<file path="src/rtl/serial_sub_ctrl_pkg.sv">
// ----------------------------------------------------------------------------
// sub_pkg
// Shared types and constants for the bit-serial subtraction controller.
//   state_e        : controller state encoding (2'd3 is unused and recovers
//                    to IDLE on the next clock edge)
//   SUB_WIDTH_DEF  : default operand/result width
// ----------------------------------------------------------------------------
package sub_pkg;

  localparam int SUB_WIDTH_DEF = 8;

  typedef enum logic [1:0] {
    IDLE = 2'd0,
    RUN  = 2'd1,
    DONE = 2'd2
  } state_e;

endpackage : sub_pkg

</file>
<file path="src/rtl/serial_sub_ctrl_if.sv">
// ----------------------------------------------------------------------------
// serial_sub_ctrl_if
// Request/result bundle between a requester and serial_sub_ctrl.
//   start : request, sampled only while the controller is idle
//   a, b  : minuend / subtrahend, captured on an accepted start
//   bin   : initial borrow-in, captured on an accepted start
//   busy  : controller is running or completing
//   done  : one-cycle completion pulse
//   diff  : registered result a - b - bin (mod 2^WIDTH)
//   bout  : registered final borrow-out
// Modports: master = requester side, slave = controller side.
// ----------------------------------------------------------------------------
interface serial_sub_ctrl_if
  import sub_pkg::*;
#(
  parameter int WIDTH = SUB_WIDTH_DEF
) ();

  logic             start;
  logic [WIDTH-1:0] a;
  logic [WIDTH-1:0] b;
  logic             bin;
  logic             busy;
  logic             done;
  logic [WIDTH-1:0] diff;
  logic             bout;

  modport master (
    output start, a, b, bin,
    input  busy, done, diff, bout
  );

  modport slave (
    input  start, a, b, bin,
    output busy, done, diff, bout
  );

endinterface : serial_sub_ctrl_if

</file>
<file path="src/rtl/serial_sub_ctrl_fs_cell.sv">
// ----------------------------------------------------------------------------
// fs_cell
// Purely combinational one-bit full subtractor: computes a - b - bi.
//   a, b, bi : operand bits and incoming borrow
//   d        : difference bit
//   bo       : outgoing borrow (1 when a < b + bi)
// ----------------------------------------------------------------------------
module fs_cell (
  input  logic a,
  input  logic b,
  input  logic bi,
  output logic d,
  output logic bo
);

  assign d  = a ^ b ^ bi;
  // Borrow out when a=0,b=1, or when a==b and a borrow is already pending.
  assign bo = (~a & b) | (~(a ^ b) & bi);

endmodule : fs_cell

</file>
<file path="src/rtl/serial_sub_ctrl.sv">
// ----------------------------------------------------------------------------
// serial_sub_ctrl
// Bit-serial subtraction controller. One fs_cell is time-multiplexed over
// WIDTH-bit operands, LSB first, one bit per clock; the borrow rides between
// cycles in a flop.
//   clk   : rising-edge clock
//   rst_n : asynchronous active-low reset
//   bus   : serial_sub_ctrl_if slave (start/a/b/bin in, busy/done/diff/bout out)
// Timing: start accepted at edge E0, bits processed at E1..E_WIDTH, done high
// for the cycle after E_WIDTH, back in IDLE one edge later.
// ----------------------------------------------------------------------------
module serial_sub_ctrl
  import sub_pkg::*;
#(
  parameter int WIDTH = SUB_WIDTH_DEF
) (
  input  logic               clk,
  input  logic               rst_n,
  serial_sub_ctrl_if.slave   bus
);

  localparam int                CNT_W    = $clog2(WIDTH);
  localparam logic [CNT_W-1:0]  CNT_LAST = CNT_W'(WIDTH - 1);

  state_e             state_q, state_d;
  logic [WIDTH-1:0]   sa_q, sa_d;
  logic [WIDTH-1:0]   sb_q, sb_d;
  logic [WIDTH-1:0]   sd_q, sd_d;
  logic [CNT_W-1:0]   cnt_q, cnt_d;
  logic               brw_q, brw_d;
  logic               busy_q, busy_d;
  logic               done_q, done_d;
  logic [WIDTH-1:0]   diff_q, diff_d;
  logic               bout_q, bout_d;

  logic               cell_d;
  logic               cell_bo;

  // The single subtractor cell always looks at the current LSBs.
  fs_cell u_cell (
    .a  (sa_q[0]),
    .b  (sb_q[0]),
    .bi (brw_q),
    .d  (cell_d),
    .bo (cell_bo)
  );

  always_comb begin
    state_d = state_q;
    sa_d    = sa_q;
    sb_d    = sb_q;
    sd_d    = sd_q;
    cnt_d   = cnt_q;
    brw_d   = brw_q;
    busy_d  = busy_q;
    done_d  = 1'b0;
    diff_d  = diff_q;
    bout_d  = bout_q;

    case (state_q)
      IDLE: begin
        busy_d = 1'b0;
        if (bus.start) begin
          sa_d    = bus.a;
          sb_d    = bus.b;
          brw_d   = bus.bin;
          cnt_d   = '0;
          sd_d    = '0;
          busy_d  = 1'b1;
          state_d = RUN;
        end
      end

      RUN: begin
        busy_d = 1'b1;
        // Result bits enter at the MSB so after WIDTH shifts the LSB has
        // reached bit 0.
        sd_d   = {cell_d, sd_q[WIDTH-1:1]};
        sa_d   = {1'b0, sa_q[WIDTH-1:1]};
        sb_d   = {1'b0, sb_q[WIDTH-1:1]};
        brw_d  = cell_bo;
        if (cnt_q == CNT_LAST) begin
          // Counter stops here rather than wrapping; it is reloaded on accept.
          diff_d  = {cell_d, sd_q[WIDTH-1:1]};
          bout_d  = cell_bo;
          done_d  = 1'b1;
          state_d = DONE;
        end else begin
          cnt_d = cnt_q + 1'b1;
        end
      end

      DONE: begin
        busy_d  = 1'b0;
        state_d = IDLE;
      end

      default: begin
        // Unused encoding: recover quietly to IDLE.
        busy_d  = 1'b0;
        state_d = IDLE;
      end
    endcase
  end

  always_ff @(posedge clk or negedge rst_n) begin
    if (!rst_n) begin
      state_q <= IDLE;
      sa_q    <= '0;
      sb_q    <= '0;
      sd_q    <= '0;
      cnt_q   <= '0;
      brw_q   <= 1'b0;
      busy_q  <= 1'b0;
      done_q  <= 1'b0;
      diff_q  <= '0;
      bout_q  <= 1'b0;
    end else begin
      state_q <= state_d;
      sa_q    <= sa_d;
      sb_q    <= sb_d;
      sd_q    <= sd_d;
      cnt_q   <= cnt_d;
      brw_q   <= brw_d;
      busy_q  <= busy_d;
      done_q  <= done_d;
      diff_q  <= diff_d;
      bout_q  <= bout_d;
    end
  end

  assign bus.busy = busy_q;
  assign bus.done = done_q;
  assign bus.diff = diff_q;
  assign bus.bout = bout_q;

endmodule : serial_sub_ctrl

</file>
<file path="src/flat_wrapper.sv">
// flat-port wrapper written by rule: the top's interface ports become plain ports
module serial_sub_ctrl_flat import sub_pkg::*;
#(
  parameter int WIDTH = SUB_WIDTH_DEF
)
  (clk, rst_n, bus_start, bus_a, bus_b, bus_bin, bus_busy, bus_done, bus_diff, bus_bout);
  serial_sub_ctrl_if #(.WIDTH(WIDTH)) bus_i ();
  input  logic clk;
  input  logic rst_n;
  input wire logic [$bits(bus_i.start)-1:0] bus_start;
  input wire logic [$bits(bus_i.a)-1:0] bus_a;
  input wire logic [$bits(bus_i.b)-1:0] bus_b;
  input wire logic [$bits(bus_i.bin)-1:0] bus_bin;
  output wire logic [$bits(bus_i.busy)-1:0] bus_busy;
  output wire logic [$bits(bus_i.done)-1:0] bus_done;
  output wire logic [$bits(bus_i.diff)-1:0] bus_diff;
  output wire logic [$bits(bus_i.bout)-1:0] bus_bout;
  assign bus_i.start = bus_start;
  assign bus_i.a = bus_a;
  assign bus_i.b = bus_b;
  assign bus_i.bin = bus_bin;
  assign bus_busy = bus_i.busy;
  assign bus_done = bus_i.done;
  assign bus_diff = bus_i.diff;
  assign bus_bout = bus_i.bout;
  serial_sub_ctrl #(.WIDTH(WIDTH)) u_core (.clk(clk), .rst_n(rst_n), .bus(bus_i));
endmodule
</file>
<file path="config.mk">
export PLATFORM = ihp-sg13g2
export DESIGN_NAME = serial_sub_ctrl_flat
export DESIGN_NICKNAME = d
export VERILOG_FILES = /design/src/rtl/serial_sub_ctrl_pkg.sv /design/src/rtl/serial_sub_ctrl_if.sv /design/src/rtl/serial_sub_ctrl_fs_cell.sv /design/src/rtl/serial_sub_ctrl.sv /design/src/flat_wrapper.sv
export SDC_FILE = /design/constraint.sdc
export NUM_CORES = 1
export LEC_CHECK = 0
export BUFFER_PORTS_ARGS = -buffer_cell sg13g2_buf_2
export CORE_ASPECT_RATIO = 1.25
export CORE_UTILIZATION = 25
export DETAILED_ROUTE_END_ITERATION = 6
export PLACE_DENSITY = 0.5
export REMOVE_ABC_BUFFERS = 1
export SLEW_MARGIN = 20
export SYNTH_ARGS = -nofsm -noshare
export SYNTH_HDL_FRONTEND = slang
export SYNTH_SLANG_ARGS = --single-unit
</file>
<file path="constraint.sdc">
create_clock -name clk -period 1.2 [get_ports clk]
set_clock_uncertainty 0.05 [all_clocks]
set_input_delay 0.36 -clock clk [delete_from_list [all_inputs] [get_ports clk]]
set_output_delay 0.36 -clock clk [all_outputs]
set_load 0.01 [all_outputs]
</file>
==> results of run 1 <==
cell type report:
| cell class | count | area [um2] | area share |
|---|---|---|---|
| inverters | 17 | 99.8 | 0.0272 |
| flip-flops and latches | 40 | 1960 | 0.534 |
| repair buffers | 53 | 443 | 0.121 |
| clock buffers | 9 | 131 | 0.0356 |
| multi-input cells | 95 | 1040 | 0.282 |
tightest hold or removal path, stage by stage (launching register included):
cell      delay [ns]
dfrbpq_1        0.18
o21ai_1         0.04
o21ai_1         0.04
report_power, final:
| part | total [mW] | internal, mW | switching, mW |
|---|---|---|---|
| Combinational | 1.23 | 0.609 | 0.625 |
| Sequential | 2.82 | 2.59 | 0.227 |
| Clock | 0.555 | 0.274 | 0.280 |
| Total | 4.61 | 3.47 | 1.13 |
cell families (layout without fill, tap and decap cells):
| logic type | after synthesis | after routing | share of synthesized area |
|---|---|---|---|
| compound gates | 53 | 53 | 0.155 |
| xor+xnor | 2 | 2 | 0.00889 |
| mux | 15 | 15 | 0.0834 |
| simple gates | 25 | 25 | 0.0700 |
| flops | 40 | 40 | 0.600 |
| buf+inv | 27 | 79 | 0.0823 |
synthesized netlist by cell type (all sizes together):
master,n
nor2b,2
buf,10
a221oi,1
nand2b,2
inv,17
nand2,8
a21oi,5
mux2,15
a22oi,11
xnor2,2
o21ai,36
nor3,1
or2,2
and2,2
and4,1
nor2,2
dfrbpq,40
nand4,1
nand3,4
through the flow:
stage	worst slack, ns	instances	hold slack [ns]	utilization
after detailed placement	0.0579	205	0.235	0.279
after floorplan	0.0747	152	0.220	-
final	0.140	214	0.247	0.289
after global routing	0.0699	214	0.236	0.289
after CTS	0.144	214	0.238	0.289
after global placement	0.0854	205	0.233	0.279
registers in the layout, summed over array words and instances (netlist names):
name	count
u_core.sd_q	7
u_core.sa_q	8
u_core.bus.diff	8
u_core.bus.done	1
u_core.bus.busy	1
u_core.bus.bout	1
u_core.cnt_q	3
u_core.sb_q	8
u_core.state_q	2
u_core.brw_q	1
per-layer routing:
metal | share of wire | global-route usage | vias up
Metal5 | 0 | 0 | -
Metal4 | 0.012 | 0 | 0
Metal3 | 0.46 | 0.0595 | 3
Metal2 | 0.52 | 0.0921 | 536
Metal1 | - | - | 700
final timing paths:
check / startpoint / endpoint / slack (ns)
max: u_core.state_q[0]$_DFFE_PN0P_ / u_core.sb_q[2]$_DFFE_PN0P_ / 0.14
max in group asynchronous: rst_n / u_core.bus.diff[4]$_DFFE_PN0P_ / 0.51
min: u_core.sb_q[1]$_DFFE_PN0P_ / u_core.sb_q[1]$_DFFE_PN0P_ / 0.25
max reg2reg: u_core.state_q[0]$_DFFE_PN0P_ / u_core.sb_q[2]$_DFFE_PN0P_ / 0.14
min reg2reg: u_core.sb_q[1]$_DFFE_PN0P_ / u_core.sb_q[1]$_DFFE_PN0P_ / 0.25
min in group asynchronous: rst_n / u_core.cnt_q[1]$_DFFE_PN0P_ / 0.43
==> summary.txt, run 1 <==
Status
  – Status: finished, final reports clean

GRT
  – Initial antenna violation count: 0
  – Remaining global-route overflow: 0
  – GR Util All Layers: 0.0368
  – First-pass GRT wire length: 8.78 mm
  – Vias in the first global route: 1,336
  – Largest net degree at the start of global routing: 9

Floorplanning
  – Initial core utilization: 0.257
  – Site Rows: 33
  – Height of the die: approximately 160 um
  – Tap cells: 0
  – Die width: 137 um
  – I/O pin cnt: 31
  – Placeable Area: 12,700 um2
  – DIE AREA: around 22,000 um2

Yosys
  – Yosys warns: 1
  – Post-Syn Area: 3260 um2
  – Synth area leader: dfrbpq_1
  – Sequential-to-total area share from yosys stat: 0.600
  – FF+latch count, synth: 40
  – Syn_area_per_cell: 20.1 um2
  – Top cell type's share of synthesized area: 0.600
  – Synth Instances: 162
  – Library cells used by synthesis: 29
  – Top cells by area, synth: dfrbpq_1 60%, o21ai_1 10%, mux2_1 8.3%, a22oi_1 3.7%, inv_1 2.5%

Final layout
  – Layout Nets: 236
  – Diodes inserted: 0
  – Fin area: 3670 um2
  – Area Growth Syn to Fin: 12.4%
  – # fillers: 860
  – Most common cell after layout, fill and taps aside: dfrbpq_1
  – Most frequent cells in the layout: 40 x dfrbpq_1, 36 x o21ai_1, 32 x buf_2, 21 x buf_1
  – Layout cell share with drive strength beyond 1: 0.220

Worst setup path
  – Cell family with most CP delay: buffers and inverters
  – Worst path depth: 5
  – Critical Path Most Common Cell: buf_1
  – CP Launch Type: register
  – Critical path class: reg -> reg
  – Critical path buffers and inverters: 3
  – Crit path max fanout: 8
  – Critical-path cell list: buf_2 > buf_1 > buf_1 > a22oi_1 > o21ai_1
  – Critical Path RT: 1.25 ns
  – CP Data Arrival Time: 1.11 ns
  – Slowest Stage Delay on Critical Path: about 0.20 ns
  – CP max-delay cell: dfrbpq_1
  – CP endpoint kind: register
  – Reg2reg path depth: 5

Placement
  – Port Buffers: 30
  – Post-DP Area: roughly 3500 um2
  – Routability-driven placement congestion ratio: approximately 0.48
  – DPL Wire Length: 4.32 mm

Clocking
  – Clk buf depth: 2
  – H-tree depth: 3
  – CTS clk-pin slew, worst paths: 0.04 ns
  – CTS Hold Bufs: 0
  – Post-CTS sizing: 0
  – Post-CTS setup buffer count: 0
  – Later-pin clock latency in the skew report: 0.23 ns
  – Total CTS buffers: 9
  – TritonCTS Sinks: 40
  – Root Driver: buf_4
  – CTS tree: built

STA
  – Final setup violating endpoints: 0
  – Unrepaired setup endpoints after global routing: false
  – Final Max Slew Viols: 0
  – Max_slew headroom: 0.911
  – Pins over their fanout limit: 0
  – Period minus WS final: 1.06 ns
  – Part of the cycle the worst path needs: 0.883
  – Final hold vios: 0
  – Max Freq: 943 MHz
  – Worst-margin pin slew: 0.222 ns
  – Post-Route Setup TNS: 0 ns

Routing
  – Routed Metal3 length: 2.54 mm
  – Drt first-iter violations: approximately 70
  – Detailed-route DRC error count: 0
  – Wl on Metal2: 2.87 mm
  – Routed len/inst: 25.6 um
  – DRT Pass-1 Iters: 4
  – Post-DRT Antenna Nets: 0
  – Via-per-instance ratio: 5.79
  – Vias: roughly 1.2k
  – Total routed wirelength: 5.48 mm
  – Metal4 wire length: 67 um

Power
  – Final Power: 4.61 mW
  – P_leak: just under 600 nW
  – Pwr dens: 1260 nW/um2
  – Largest vdd supply drop: approximately 11 mV

Worst hold path
  – Hold Crit Depth: 2
  – Worst Hold Class: reg -> reg

Flow run
  – Max-cap violations: 0
Note: power is estimated with default switching activity, not from simulation.
==> run 2: changes to the inputs <==
CORE_UTILIZATION = 55   (was 25)
MAX_ROUTING_LAYER = Metal4   (was unset)
PLACE_DENSITY = 0.88   (was 0.5)
==> summary.txt, run 2 (synthesis gave the netlist of run 1 again) <==
Clocking
  – CTS tree: built
  – Total CTS buffers: 9
  – Clk buf depth: 2
  – Root Driver: buf_4
  – TritonCTS Sinks: 40
  – CTS Hold Bufs: 0
  – Post-CTS sizing: 0
  – Post-CTS setup buffer count: 0
  – Later-pin clock latency in the skew report: approximately 0.22 ns
  – H-tree depth: 3
  – CTS clk-pin slew, worst paths: 0.04 ns

Power
  – Pwr dens: 1250 nW/um2
  – P_leak: 150 nW
  – Largest vdd supply drop: 13.6 mV

STA
  – Period minus WS final: roughly 1.1 ns
  – Max_slew headroom: 0.911
  – Hold WS: 0.250 ns
  – Post-Route Setup TNS: 0 ns
  – Part of the cycle the worst path needs: 0.921
  – Final hold vios: 0
  – Final setup violating endpoints: 0
  – Final Max Slew Viols: 0
  – Worst-margin pin slew: between 0.2 and 0.25 ns
  – Max Freq: 905 MHz
  – Unrepaired setup endpoints after global routing: false
  – Final setup margin: about 0.095 ns
  – Pins over their fanout limit: 0

Floorplanning
  – Initial core utilization: 0.572
  – I/O pin cnt: 31
  – Site Rows: 22
  – Die width: 104 um
  – DIE AREA: 12,600 um2
  – Height of the die: 121 um
  – Tap cells: 0
  – Placeable Area: 5710 um2

Final layout
  – Layout Nets: 235
  – # fillers: between 200 and 300
  – Layout cell share with drive strength beyond 1: 0.225
  – Diodes inserted: 0
  – Final core occ: 0.643
  – Non-Filler Instances: ~210
  – Area Growth Syn to Fin: 12.4%
  – Most frequent cells in the layout: 40 x dfrbpq_1, 36 x o21ai_1, 32 x buf_2, 19 x buf_1
  – Most common cell after layout, fill and taps aside: dfrbpq_1

Placement
  – DPL Wire Length: 3.97 mm
  – Routability-driven placement congestion ratio: 0.651
  – DP Cell Count: 204
  – Post-placement setup slack: around 0.051 ns
  – Port Buffers: 30

Worst setup path
  – Critical Path RT: around 1.3 ns
  – Crit path max fanout: 8
  – Reg2reg end: u_core.sb_q[3]$_DFFE_PN0P_
  – CP Data Arrival Time: 1.16 ns
  – Reg2reg setup slack: 0.09 ns
  – Worst reg2reg startpoint: u_core.state_q[0]$_DFFE_PN0P_
  – CP Launch Type: register
  – Worst Setup SP: u_core.state_q[0]$_DFFE_PN0P_
  – CP endpoint kind: register
  – Reg2reg path depth: 6
  – Critical path class: reg -> reg
  – Critical path capture point: u_core.sb_q[3]$_DFFE_PN0P_

Routing
  – Vias: 1,289
  – Routed Metal3 length: 2.14 mm
  – Total routed wirelength: 5.01 mm
  – Detailed-route DRC error count: 0
  – Metal4 wire length: 78 um
  – Drt first-iter violations: 83
  – Routed len/inst: about 24 um
  – Via-per-instance ratio: 6.05
  – DRT Pass-1 Iters: 4
  – Post-DRT Antenna Nets: 0
  – Wl on Metal2: 2.79 mm

GRT
  – First-pass GRT wire length: 8.40 mm
  – Largest net degree at the start of global routing: 9
  – Initial antenna violation count: 0
  – Remaining global-route overflow: 0
  – Vias in the first global route: 1,359
  – GR Util All Layers: 0.0868

Flow run
  – Max-cap violations: 0

Status
  – Status: finished, final reports clean

Worst hold path
  – Worst Hold Class: reg -> reg
[run 2: metal layers]
metal | global-route usage | up-vias | part of all wire
Metal1 | - | 700 | -
Metal2 | 0.175 | 564 | 0.56
Metal4 | 0 | 0 | 0.016
Metal5 | - | - | 0
Metal3 | 0.0857 | 25 | 0.43
[run 2: where the power goes]
| part | switching, mW | internal (mW) |
|---|---|---|
| Sequential | 0.250 | 2.59 |
| Clock | 0.264 | 0.274 |
| Combinational | 0.612 | 0.607 |
| Total | 1.13 | 3.47 |
[run 2: area by class of cell]
cell class	instances	area, um2	area share
flip-flops and latches	40	1960	0.534
multi-input cells	95	1040	0.282
repair buffers	52	443	0.121
clock buffers	9	131	0.0356
inverters	17	99.8	0.0272
[run 2: worst min path at each step]
| stage | startpoint | end | cells after the start |
|---|---|---|---|
| detailed placement | u_core.sa_q[4]$_DFFE_PN0P_ | u_core.sa_q[4]$_DFFE_PN0P_ | 2 |
| global placement | u_core.sa_q[5]$_DFFE_PN0P_ | u_core.sa_q[5]$_DFFE_PN0P_ | 2 |
| floorplan | u_core.sa_q[4]$_DFFE_PN0P_ | u_core.sa_q[4]$_DFFE_PN0P_ | 2 |
| CTS | u_core.sa_q[4]$_DFFE_PN0P_ | u_core.sa_q[4]$_DFFE_PN0P_ | 2 |
| finish | u_core.sa_q[5]$_DFFE_PN0P_ | u_core.sa_q[5]$_DFFE_PN0P_ | 2 |
| global route | bus_a[7] | u_core.sa_q[7]$_DFFE_PN0P_ | 3 |
[run 2: metrics by stage]
step	power, mW	instance area (um2)
2_1_floorplan	3.62	3100
3_3_place_gp	4.03	3540
3_5_place_dp	4.09	3540
4_1_cts	4.62	3670
5_1_grt	4.87	3670
6_report	4.60	3670
[run 2: worst max-delay path, stage by stage, from the launching register on]
cell and delay, ns:
dfrbpq_1 0.26, buf_1 0.16, nor2_2 0.05, buf_1 0.11, buf_1 0.17, o21ai_1 0.13, o21ai_1 0.07
==> run 3: changes to the inputs <==
RECOVER_POWER = 25   (was unset)
==> summary.txt, run 3 (synthesis gave the netlist of run 1 again) <==
STA
  – Max_slew headroom: 0.911
  – Final Max Slew Viols: 0
  – Pins over their fanout limit: 0
  – Max Freq: 907 MHz
  – Worst-margin pin slew: 0.224 ns
  – Final setup violating endpoints: 0
  – Part of the cycle the worst path needs: 0.919
  – Post-Route Setup TNS: 0 ns
  – Final hold vios: 0
  – Period minus WS final: 1.10 ns
  – Unrepaired setup endpoints after global routing: false

Worst setup path
  – CP Data Arrival Time: 1.16 ns
  – CP max-delay cell: dfrbpq_1
  – Cell family with most CP delay: buffers and inverters
  – Crit path max fanout: 8
  – Critical Path RT: 1.25 ns
  – Critical Path Most Common Cell: buf_1
  – Critical-path cell list: buf_1 > nor2_2 > buf_1 > buf_1 > o21ai_1 > o21ai_1
  – Critical path class: reg -> reg
  – Reg2reg setup slack: 0.1 ns
  – CP endpoint kind: register
  – Critical path buffers and inverters: 3
  – CP Launch Type: register
  – Slowest Stage Delay on Critical Path: between 0.2 and 0.3 ns

Floorplanning
  – DIE AREA: 12,600 um2
  – Initial core utilization: 0.572
  – Height of the die: around 120 um
  – Die width: 104 um
  – Placeable Area: 5710 um2
  – I/O pin cnt: 31
  – Site Rows: 22
  – Tap cells: 0

Routing
  – Routed len/inst: 23.5 um
  – Detailed-route DRC error count: 0
  – Post-DRT Antenna Nets: 0
  – DRT Pass-1 Iters: 4
  – Via-per-instance ratio: 6.07
  – Vias: 1,292
  – Total routed wirelength: 5.01 mm
  – Drt first-iter violations: 80

Clocking
  – Total CTS buffers: 9
  – Clk buf depth: 2
  – H-tree depth: 3
  – TritonCTS Sinks: 40
  – CTS tree: built
  – Post-CTS setup buffer count: 0
  – Later-pin clock latency in the skew report: 0.22 ns
  – Root Driver: buf_4
  – CTS Hold Bufs: 0
  – Post-CTS sizing: 0
  – CTS clk-pin slew, worst paths: 0.04 ns

Power
  – P_leak: roughly 150 nW
  – Sw power: 1.13 mW
  – Internal power: around 3.5 mW
  – Share of total power in the clock network: 0.117
  – Switching share of power: 0.245
  – Largest vdd supply drop: 13.6 mV
  – Logic gate share of total power: 0.265
  – Pwr dens: 1260 nW/um2
  – Sequential Power Share: 0.618

GRT
  – GR Util All Layers: 0.0868
  – Vias in the first global route: 1,359
  – Remaining global-route overflow: 0
  – First-pass GRT wire length: about 8.4 mm
  – Largest net degree at the start of global routing: 9
  – Initial antenna violation count: 0

Final layout
  – Non-Filler Instances: 213
  – # fillers: roughly 280
  – Most common cell after layout, fill and taps aside: dfrbpq_1
  – Layout Nets: 235
  – Reg area: 1960 um2
  – Layout cell share with drive strength beyond 1: 0.216
  – Diodes inserted: 0
  – Multi-input gate area: 1040 um2
  – Most frequent cells in the layout: 40 x dfrbpq_1, 36 x o21ai_1, 30 x buf_2, 21 x buf_1
  – Fin area: 3670 um2
  – Area Growth Syn to Fin: 12.3%

Placement
  – Port Buffers: 30
  – Routability-driven placement congestion ratio: 0.651
  – DPL Wire Length: slightly below 4 mm
  – Post-DP Area: ~3500 um2
  – DP Cell Count: 204

Worst hold path
  – Worst Hold Class: reg -> reg

Flow run
  – Max-cap violations: 0

Status
  – Status: finished, final reports clean
run 3: cell types whose count changed in the layout (fill, tap and decap cells not counted):
cell,previous run,this run
buf_1,19,21
buf_2,32,30
run 3: layout make-up:
class | instances | share of cell area
inverter | 17 | 0.0272
sequential | 40 | 0.535
multi-input combinational | 95 | 0.283
clock buffer | 9 | 0.0356
timing repair buffer | 52 | 0.120
run 3: path summary, 6_finish.rpt:
check	start	to	cells after the start
hold / removal	u_core.sa_q[5]$_DFFE_PN0P_	u_core.sa_q[5]$_DFFE_PN0P_	2
min in group asynchronous	rst_n	u_core.sb_q[2]$_DFFE_PN0P_	2
setup / recovery	u_core.state_q[0]$_DFFE_PN0P_	u_core.sb_q[3]$_DFFE_PN0P_	6
setup reg to reg	u_core.state_q[0]$_DFFE_PN0P_	u_core.sb_q[3]$_DFFE_PN0P_	6
max in group asynchronous	rst_n	u_core.sb_q[6]$_DFFE_PN0P_	2
hold reg to reg	u_core.sa_q[5]$_DFFE_PN0P_	u_core.sa_q[5]$_DFFE_PN0P_	2
run 3: tightest hold or removal path, cell delays in order (launching register included):
cell	delay, ns
dfrbpq_1	0.18
o21ai_1	0.04
o21ai_1	0.04
run 3: routing by layer:
metal   wire length [um]  GRT usage  vias to the layer above
Metal1                 -          -                      701
Metal5                 0          -                        -
Metal3              2150     0.0857                       23
Metal4                68          0                        0
Metal2              2790      0.175                      568
run 3: power groups by stage:
stage               clock network [mW]  registers (mW)  logic [mW]
CTS                              0.554            2.85        1.22
floorplan                            0            2.86       0.754
global placement                     0            2.85        1.18
finish                           0.540            2.84        1.22
detailed placement                   0            2.86        1.23
global route                     0.606            2.90        1.37
run 3: through the flow:
step                hold WS [ns]  setup slack (ns)  utilization  power [mW]
global route               0.250            0.0379        0.642        4.87
detailed placement         0.240            0.0509        0.620        4.09
CTS                        0.252             0.106        0.643        4.62
finish                     0.250            0.0977        0.642        4.60
global placement           0.235            0.0875        0.620        4.03
floorplan                  0.220            0.0747            -        3.62
